**src/rtl/sw_pkg.sv**
```systemverilog
// -----------------------------------------------------------------------------
// sw_pkg
//   Shared definitions for the stopwatch controller: FSM state encoding,
//   decoded button-press type, BCD digit limits and the field layout of the
//   24-bit mm:ss.cc display word.
// -----------------------------------------------------------------------------
package sw_pkg;

    typedef enum logic [1:0] {
        ST_IDLE  = 2'd0,
        ST_RUN   = 2'd1,
        ST_PAUSE = 2'd2,
        ST_LAP   = 2'd3
    } sw_state_e;

    // The single press that wins arbitration in a given cycle.
    typedef enum logic [1:0] {
        PB_NONE = 2'd0,
        PB_SS   = 2'd1,
        PB_LAP  = 2'd2,
        PB_CLR  = 2'd3
    } sw_press_e;

    localparam logic [3:0] BCD_MAX_UNITS = 4'd9;   // any units digit, and the cs tens digit
    localparam logic [3:0] BCD_MAX_TENS  = 4'd5;   // tens of seconds and of minutes

    localparam int DIGIT_W    = 4;
    localparam int NUM_DIGITS = 6;
    localparam int DISP_W     = DIGIT_W * NUM_DIGITS;

    // Bit offsets of each digit in {min_t,min_u,sec_t,sec_u,cs_t,cs_u}.
    localparam int CS_U_LSB  = 0;
    localparam int CS_T_LSB  = 4;
    localparam int SEC_U_LSB = 8;
    localparam int SEC_T_LSB = 12;
    localparam int MIN_U_LSB = 16;
    localparam int MIN_T_LSB = 20;

    // Largest legal value of digit idx (0 = cs_u ... 5 = min_t).
    function automatic logic [3:0] digit_max(input int idx);
        return (idx * DIGIT_W == SEC_T_LSB || idx * DIGIT_W == MIN_T_LSB)
               ? BCD_MAX_TENS : BCD_MAX_UNITS;
    endfunction

    // Fixed priority clr > ss > lap; losers are discarded, not queued.
    function automatic sw_press_e select_press(input logic ss, input logic lap,
                                               input logic clr);
        if (clr)      return PB_CLR;
        else if (ss)  return PB_SS;
        else if (lap) return PB_LAP;
        else          return PB_NONE;
    endfunction

endpackage

```
**src/rtl/sw_time_counter.sv**
```systemverilog
// -----------------------------------------------------------------------------
// sw_time_counter
//   Six-digit BCD mm:ss.cc counter (00:00.00 .. 59:59.99).
// Ports
//   clk    in   1   clock, posedge
//   reset  in   1   synchronous, active-high
//   tick   in   1   advance by one centisecond
//   clr    in   1   synchronous zero, wins over tick
//   value  out  24  current count {min_t,min_u,sec_t,sec_u,cs_t,cs_u}
//   wrap   out  1   high in the cycle a tick rolls 59:59.99 over to 00:00.00
// -----------------------------------------------------------------------------
module sw_time_counter
    import sw_pkg::*;
(
    input  logic              clk,
    input  logic              reset,
    input  logic              tick,
    input  logic              clr,
    output logic [DISP_W-1:0] value,
    output logic              wrap
);

    logic [DISP_W-1:0] cnt_q;
    logic [DISP_W-1:0] cnt_d;
    logic              carry;

    // NOTE: every signal written here gets a default first so no path leaves
    // it unassigned; that is what keeps a combinational block from becoming a latch.
    always_comb begin
        cnt_d = cnt_q;
        carry = tick;
        // Ripple the increment upward: a digit moves only while every digit
        // below it was at its maximum, which is exactly when carry survives.
        for (int i = 0; i < NUM_DIGITS; i++) begin
            if (carry) begin
                if (cnt_q[i*DIGIT_W +: DIGIT_W] == digit_max(i)) begin
                    cnt_d[i*DIGIT_W +: DIGIT_W] = '0;
                end else begin
                    cnt_d[i*DIGIT_W +: DIGIT_W] = cnt_q[i*DIGIT_W +: DIGIT_W] + 4'd1;
                    carry = 1'b0;
                end
            end
        end
        wrap = carry;   // carry out of min_t: all six digits were at max
        if (clr) begin
            cnt_d = '0;
            wrap  = 1'b0;
        end
    end

    // NOTE: registers are updated with non-blocking assignments so every flop
    // samples pre-edge values regardless of block evaluation order.
    always_ff @(posedge clk) begin
        if (reset) cnt_q <= '0;
        else       cnt_q <= cnt_d;
    end

    assign value = cnt_q;

endmodule

```
**src/rtl/stopwatch_ctrl.sv**
```systemverilog
// -----------------------------------------------------------------------------
// stopwatch_ctrl
//   Stopwatch sequencer: IDLE/RUN/PAUSE/LAP FSM driven by one-cycle debounced
//   button pulses, centisecond prescaler, BCD time counter and lap-freeze
//   display latch.
// Parameters
//   CLK_HZ   input clock frequency
//   TICK_HZ  time-counter increment rate; CLK_HZ/TICK_HZ must be >= 2
// Ports
//   CLOCK_50    in   1   system clock, posedge
//   reset       in   1   synchronous, active-high
//   ss_pulse    in   1   start/stop press
//   lap_pulse   in   1   lap press
//   clr_pulse   in   1   clear press
//   running     out  1   state is RUN or LAP
//   lap_active  out  1   state is LAP (display frozen)
//   overflow    out  1   sticky, set on 59:59.99 -> 00:00.00
//   disp        out  24  BCD {min_t,min_u,sec_t,sec_u,cs_t,cs_u}
// -----------------------------------------------------------------------------
module stopwatch_ctrl
    import sw_pkg::*;
#(
    parameter int CLK_HZ  = 50_000_000,
    parameter int TICK_HZ = 100
) (
    input  logic        CLOCK_50,
    input  logic        reset,
    input  logic        ss_pulse,
    input  logic        lap_pulse,
    input  logic        clr_pulse,
    output logic        running,
    output logic        lap_active,
    output logic        overflow,
    output logic [23:0] disp
);

    localparam int            DIV        = CLK_HZ / TICK_HZ;
    localparam int            PW         = (DIV > 2) ? $clog2(DIV) : 1;
    localparam logic [PW-1:0] PRESC_LAST = PW'(DIV - 1);

    sw_state_e         state_q,      state_d;
    logic [PW-1:0]     presc_q,      presc_d;
    logic [DISP_W-1:0] lap_q,        lap_d;
    logic [DISP_W-1:0] disp_q,       disp_d;
    logic              running_q,    running_d;
    logic              lap_active_q, lap_active_d;
    logic              overflow_q,   overflow_d;

    sw_press_e         press;
    logic              counting;
    logic              tick;
    logic              clr_time;
    logic [DISP_W-1:0] time_value;
    logic              time_wrap;

    // Next-state logic. Transitions depend on the current state; the press
    // that lost arbitration is simply gone.
    always_comb begin
        state_d  = state_q;
        clr_time = 1'b0;
        press    = select_press(ss_pulse, lap_pulse, clr_pulse);
        unique case (state_q)
            ST_IDLE: begin
                if (press == PB_SS) state_d = ST_RUN;
            end
            ST_RUN: begin
                if (press == PB_SS)       state_d = ST_PAUSE;
                else if (press == PB_LAP) state_d = ST_LAP;
            end
            ST_LAP: begin
                if (press == PB_SS)       state_d = ST_PAUSE;
                else if (press == PB_LAP) state_d = ST_RUN;
            end
            ST_PAUSE: begin
                if (press == PB_SS) begin
                    state_d = ST_RUN;
                end else if (press == PB_CLR) begin
                    state_d  = ST_IDLE;
                    clr_time = 1'b1;
                end
            end
            default: state_d = ST_IDLE;
        endcase
    end

    // Datapath. Counting follows the current state, so the cycle that accepts
    // a stop still counts and a tick landing there still reaches the time.
    always_comb begin
        counting = (state_q == ST_RUN) || (state_q == ST_LAP);
        tick     = counting && (presc_q == PRESC_LAST);

        presc_d = presc_q;               // PAUSE holds the fractional period
        if (clr_time)      presc_d = '0;
        else if (tick)     presc_d = '0;
        else if (counting) presc_d = presc_q + 1'b1;

        lap_d = lap_q;                   // captures the pre-increment value
        if (state_q == ST_RUN && press == PB_LAP) lap_d = time_value;

        overflow_d = overflow_q;
        if (clr_time)       overflow_d = 1'b0;
        else if (time_wrap) overflow_d = 1'b1;

        running_d    = (state_d == ST_RUN) || (state_d == ST_LAP);
        lap_active_d = (state_d == ST_LAP);
        disp_d       = (state_q == ST_LAP) ? lap_q : time_value;
    end

    sw_time_counter u_time_counter (
        .clk   (CLOCK_50),
        .reset (reset),
        .tick  (tick),
        .clr   (clr_time),
        .value (time_value),
        .wrap  (time_wrap)
    );

    always_ff @(posedge CLOCK_50) begin
        if (reset) begin
            state_q      <= ST_IDLE;
            presc_q      <= '0;
            lap_q        <= '0;
            disp_q       <= '0;
            running_q    <= 1'b0;
            lap_active_q <= 1'b0;
            overflow_q   <= 1'b0;
        end else begin
            state_q      <= state_d;
            presc_q      <= presc_d;
            lap_q        <= lap_d;
            disp_q       <= disp_d;
            running_q    <= running_d;
            lap_active_q <= lap_active_d;
            overflow_q   <= overflow_d;
        end
    end

    assign running    = running_q;
    assign lap_active = lap_active_q;
    assign overflow   = overflow_q;
    assign disp       = disp_q;

endmodule
```
**config.mk**
```make
export PLATFORM = ihp-sg13g2
export DESIGN_NAME = stopwatch_ctrl
export DESIGN_NICKNAME = d
export VERILOG_FILES = /design/src/rtl/sw_pkg.sv /design/src/rtl/sw_time_counter.sv /design/src/rtl/stopwatch_ctrl.sv
export SDC_FILE = /design/constraint.sdc
export NUM_CORES = 1
export LEC_CHECK = 0
export ABC_AREA = 1
export BUFFER_PORTS_ARGS = -buffer_cell sg13g2_buf_4
export CORE_MARGIN = 25
export CORE_UTILIZATION = 60
export DETAILED_ROUTE_END_ITERATION = 12
export PLACE_DENSITY = 0.94
export SLEW_MARGIN = 20
export SYNTH_ARGS = -nofsm -noshare
export SYNTH_HDL_FRONTEND = slang
export SYNTH_HIERARCHICAL = 1
export SYNTH_SLANG_ARGS = --single-unit
export TNS_END_PERCENT = 20
```
**constraint.sdc**
```tcl
create_clock -name CLOCK_50 -period 3.9 [get_ports CLOCK_50]
set_input_delay 0.39 -clock CLOCK_50 [delete_from_list [all_inputs] [get_ports CLOCK_50]]
set_output_delay 0.39 -clock CLOCK_50 [all_outputs]
set_load 0.01 [all_outputs]
```
==> impl_metrics.ini, run 1 <==
[detailed_routing]
vias = 3517
first_pass_iters = 4
vias_per_cell = 5.65
dr.first_iter.drc_count = 221
drc = 0
wire_per_inst_um = 20.4
postRouteAntennaNets = 0
wirelength_um = 12700

[synth]
netlist_top_cells_area = dfrbpq_1 (60%), a21oi_1 (6.3%), o21ai_1 (6.2%)
synth_cell_type_count = 26
synth.avg_cell_area_um2 = 16.4
yosys_warnings = 4
synth_top_area_frac = 0.596
yosysSeqAreaShare = 0.596
synth_seq_cells = 95
syn_inst = 476
syn-cell-area_mm2 = 0.00781
yosysTopAreaCell = dfrbpq_1

[min_path]
hold_depth = 2
hp-start = reset
hold_end = state_q[0]
hp-class = in2reg

[setup_path]
r2r_setup_slack_ns = 1.96
rr_endpoint = presc_q[18]
cp-end-kind = register
setup.worst_path.class = reg2reg
critPathMaxFanout = 8
r2r_start = state_q[0]
r2r_cells = 10
worstPathRequired_ns = 4.12
critPathLaunchType = register
cp.arrival_ns = 2.16

[global_routing]
grt_pass1_vias = 3481
grt_usage = 0.0679
grt_max_degree = 17
grt_first_pass_wirelength_um = 20800
antenna_found_initial = 0
grt_overflow = 0

[power]
p_leak_nw = 249
powerDensity_mw_per_mm2 = 205
total_power_mw = 1.92
ir_worst_vdd_mv = 5.55

[sta]
min_period_over_period = 0.497
hold_viol = 0
drv_fanout = 1
totalNegativeSetupSlack_ns = 0
fin_crit_ns = 1.94
rsz0062_at_grt = no
timing.fmax_ghz = 0.516
clock-skew-final_ns = 0.0103
tightest_slew_ns = 0.311
relSlewSlack = 0.876
setup_viol = 0
slew_violations = 0

[status]
outcome = finished, violations left
violations = fanout limit

[place]
portBuffers = 31
dp_hpwl_um = 9750
placedCellCount = 605
post_dp_cell_area_mm2 = 0.00897
gp_congestion = 0.503

[finish]
instances_no_fill = 623
fin_area_mm2 = 0.00937
seqCellArea_mm2 = 0.00465
area_growth_pct = 19.9
fillCellCount = 506
final_cell_mix = dfrbpq_1 (95), tiehi (95), inv_1 (61), nor2_1 (61), a21oi_1 (54)
diodes = 0
multi_input_area_mm2 = 0.00265
fin_nets = 629
drive_above_1_share = 0.0979

[clocking]
clkTransAtPathRegs_ns = 0.04
numClockSinks = 95
clockBufferDepth = 2
cts_tree = done
ctsResizeCount = 0
cts_buffers = 17
clk_latency_ns = 0.34
htreeDepth = 4
hold_buffers = 0
cts_setup_buffers = 0
cts_root_buffer = buf_4

[floorplanning]
io_pins = 32
num_tap_cells = 0
die_h_um = 164
initial_utilization = 0.629
coreArea_mm2 = 0.0124
rows = 29
dieArea_mm2 = 0.0269
die_w_um = 164

[run]
drv_cap = 0
## per-layer routing
metal / vias up / routed length, µm / global-route usage
Metal3: 111 / 5140 / 0.0977
Metal1: 1845 / - / -
Metal5: - / 0 / 0
Metal4: 0 / 472 / 0.00187
Metal2: 1561 / 7080 / 0.182
## area by class of cell
class	count	area share
sequential	95	0.497
tie	95	0.0736
timing repair buffer	56	0.0674
inverter	62	0.0364
multi-input combinational	297	0.283
clock buffer	17	0.0418
clock inverter	1	0.000581
## state kept, by name, indices dropped and copies added, names as in the netlist
signal and cells:
disp 24, lap_q 24, u_time_counter/value 24, presc_q 19, state_q 2, lap_active 1
overflow 1
## synthesized netlist by cell type
library cell  count
nor3_1           34
buf_1            19
nor2_1           61
o21ai_1          53
nor3_2            5
nand2_2           1
nand3_1          10
nor4_1            6
tiehi             2
buf_4             1
a221oi_1          1
a22oi_1           1
inv_2             2
dfrbpq_1         95
nand4_1           8
nor2_2            2
nand2b_1          5
and2_1            3
xnor2_1           5
nor2b_2           3
xor2_1            3
a21oi_1          54
and3_1            2
inv_1            60
nand2_1          37
nor2b_1           3
## cells by family after synthesis
| kind of cell | Yosys count | synth area share |
|---|---|---|
| flip-flops | 95 | 0.596 |
| other | 2 | 0.00186 |
| buffers and inverters | 82 | 0.0632 |
| AO/OA/AOI/OAI | 109 | 0.127 |
| AND/OR/NAND/NOR | 180 | 0.197 |
| XOR/XNOR | 8 | 0.0149 |
## worst max-delay path, stage by stage, from the launching register on
cell and delay, ns:
dfrbpq_1 0.26, nand3_1 0.22, nor3_2 0.16, nand4_1 0.21, nor3_2 0.18, nand4_1 0.25, nor3_2 0.20, nand3_1 0.15
nand2_1 0.07, nand2_1 0.06, nor2b_2 0.04
## stage by stage
step | setup slack, ns | hold WS (ns) | util
global route | 1.75 | 0.153 | 0.754
detailed placement | 2.01 | 0.281 | 0.722
floorplan | 2.30 | 0.269 | -
finish | 1.96 | 0.197 | 0.754
CTS | 1.99 | 0.184 | 0.754
global placement | 2.15 | 0.278 | 0.722
## how the worst max path moves through the flow
| stage | start | to | slack [ns] | cells after the start |
|---|---|---|---|---|
| after floorplan | state_q[0] | presc_q[18] | 2.30 | 10 |
| after global placement | presc_q[6] | overflow | 2.15 | 10 |
| after detailed placement | state_q[0] | presc_q[18] | 2.01 | 10 |
| after CTS | state_q[0] | presc_q[18] | 1.99 | 10 |
| after global routing | state_q[0] | presc_q[18] | 1.75 | 10 |
| final | state_q[0] | presc_q[18] | 1.96 | 10 |
## power breakdown
group | switching, mW | total [mW] | internal (mW)
sequential | 0.00292 | 1.33 | 1.33
clock | 0.228 | 0.538 | 0.310
combinational | 0.0351 | 0.0481 | 0.0130
total | 0.266 | 1.92 | 1.65
No activity file was read; power rests on OpenSTA's default activity.
==> run 2, diff against run 1 <==
--- a/config.mk
+++ b/config.mk
@@ -5,12 +5,12 @@
 export SDC_FILE = /design/constraint.sdc
 export NUM_CORES = 1
 export LEC_CHECK = 0
-export ABC_AREA = 1
+export ABC_AREA = 0
 export BUFFER_PORTS_ARGS = -buffer_cell sg13g2_buf_4
 export CORE_MARGIN = 25
 export CORE_UTILIZATION = 60
 export DETAILED_ROUTE_END_ITERATION = 12
-export PLACE_DENSITY = 0.94
+export PLACE_DENSITY = 0.93
 export SLEW_MARGIN = 20
 export SYNTH_ARGS = -nofsm -noshare
 export SYNTH_HDL_FRONTEND = slang
==> constraint.sdc (replaced) <==
create_clock -name CLOCK_50 -period 1.9 [get_ports CLOCK_50]
set_input_delay 0.19 -clock CLOCK_50 [delete_from_list [all_inputs] [get_ports CLOCK_50]]
set_output_delay 0.19 -clock CLOCK_50 [all_outputs]
set_load 0.01 [all_outputs]
==> impl_metrics.ini, run 2 <==
[min_path]
hold_depth = 3
hp-start = clr_pulse
hold_end = lap_active
hp-class = in2reg

[clocking]
clk_latency_ns = 0.33
cts_tree = done
cts_buffers = 17
clockBufferDepth = 2
htreeDepth = 4
numClockSinks = 95
clkTransAtPathRegs_ns = 0.04
cts_root_buffer = buf_4

[setup_path]
r2r_start = presc_q[1]
r2r_cells = 10
cp-end-kind = register
critPathLaunchType = register
worstPathRequired_ns = 2.11
crit_top_cell = nand4_1
slowest_delay_ns = 0.31
path_cells = nand4_1 -> nor2_2 -> nand4_1 -> nor2_2 -> nand2_2 -> nor3_2 -> nand4_1 -> nor4_1 -> nor2_1 -> nor2_1
cp.arrival_ns = 2.05
r2r_setup_slack_ns = 0.06
worst_path_max_delay_cell = nand4_1
rr_endpoint = overflow
critPathMaxFanout = 8
setup.worst_path.class = reg2reg

[sta]
final.setup.worst_slack_ns = 0.0596
setup_viol = 0
hold_viol = 0
relSlewSlack = 0.780
clock-skew-final_ns = 0.00482
fin_crit_ns = 1.84
slew_violations = 0
drv_fanout = 1
rsz0062_at_grt = yes
min_period_over_period = 0.969
timing.fmax_ghz = 0.543
tightest_slew_ns = 0.552
totalNegativeSetupSlack_ns = 0

[power]
total_power_mw = 3.90
ir_worst_vdd_mv = 5.26
p_leak_nw = 268
powerDensity_mw_per_mm2 = 389

[detailed_routing]
vias_per_cell = 5.87
first_pass_iters = 5
wire_per_inst_um = 21.6
postRouteAntennaNets = 0
dr.first_iter.drc_count = 343
wirelength_um = 14200
vias = 3875
drc = 0

[global_routing]
grt_first_pass_wirelength_um = 22900
grt_max_degree = 17
grt_overflow = 0
grt_usage = 0.0691
antenna_found_initial = 0
grt_pass1_vias = 3633

[synth]
synth_seq_cells = 95
synth_top_area_frac = 0.552
synthTopCellsByCount = nand2_1 (119), dfrbpq_1 (95), a21oi_1 (64), nor2_1 (30), buf_1 (20)
netlist_top_cells_area = dfrbpq_1 (55%), nand2_1 (10%), a21oi_1 (6.9%)
syn_inst = 502
synthFlopType = dfrbpq_1
synth_most_common_cell = nand2_1
synth_cell_type_count = 32
syn-cell-area_mm2 = 0.00843
yosysTopAreaCell = dfrbpq_1
synth.avg_cell_area_um2 = 16.8
yosys_warnings = 4
yosysSeqAreaShare = 0.552

[place]
pre_cts_ws_ns = 0.0223
portBuffers = 31
gp_congestion = 0.493
dp_hpwl_um = 10700
post_dp_cell_area_mm2 = 0.00959

[floorplanning]
io_pins = 32
num_tap_cells = 0
rows = 30
die_h_um = 169
coreArea_mm2 = 0.0134
initial_utilization = 0.630
die_w_um = 169
dieArea_mm2 = 0.0284

[finish]
drive_above_1_share = 0.115
diodes = 0
final_common_cell = nand2_1
fin_nets = 666
final_cell_mix = nand2_1 (119), dfrbpq_1 (95), tiehi (95)
fin_area_mm2 = 0.0100
area_growth_pct = 18.9

[status]
violations = fanout limit
outcome = finished, violations left

[run]
drv_cap = 0
run 2: power breakdown:
| part | switching (mW) | internal, mW |
|---|---|---|
| Clock | 0.469 | 0.636 |
| Combinational | 0.0650 | 0.0216 |
| Sequential | 0.00317 | 2.71 |
run 2: layout make-up:
class	instances	area, µm²
Clock buffer	17	392
Sequential cell	95	4650
Inverter	17	92.5
Multi-Input combinational cell	365	3420
Fill cell	553	3360
Clock inverter	1	5.44
Tie cell	95	689
Timing Repair Buffer	70	771
run 2: per-layer routing:
metal / global-route usage / vias up / routed length (µm)
Metal1: - / 1985 / -
Metal2: 0.193 / 1731 / 7870
Metal3: 0.0951 / 159 / 5530
Metal4: 0 / 0 / 833
Metal5: 0 / - / 0
run 2: worst max-delay path by stage:
stage	endpoint	start	depth (start not counted)
finish	overflow	presc_q[1]	10
global route	u_time_counter/value[18]	presc_q[1]	10
CTS	u_time_counter/value[9]	presc_q[1]	9
detailed placement	u_time_counter/value[9]	presc_q[1]	9
global placement	u_time_counter/value[13]	presc_q[1]	9
floorplan	overflow	state_q[0]	11
run 2: kinds of logic (layout without fill, tap and decap cells):
family | after synthesis | in the layout | synth area share
xor+xnor | 26 | 26 | 0.0448
compound gates | 79 | 79 | 0.0852
simple gates | 258 | 258 | 0.271
mux | 2 | 2 | 0.00430
buf+inv | 40 | 105 | 0.0407
other cells | 2 | 95 | 0.00172
flops | 95 | 95 | 0.552
run 2: critical path, delay by kind of cell (launching register included):
kind             cells  cell delay, ns
flip-flops           1            0.22
AND/OR/NAND/NOR     10            1.50
run 2: through the flow:
step	util	cells	hold WS [ns]
after floorplan	-	595	0.273
after global placement	0.716	638	0.282
after detailed placement	0.716	638	0.285
after CTS	0.746	656	0.00359
after global routing	0.749	660	0.0544
final	0.749	660	0.0738
run 2: repair_timing:
item,CTS,global route
endpoints found under the setup margin,0,14
resized for setup,0,1
hold buffers,0,1
setup buffers,0,3
hold endpoints to repair,0,2
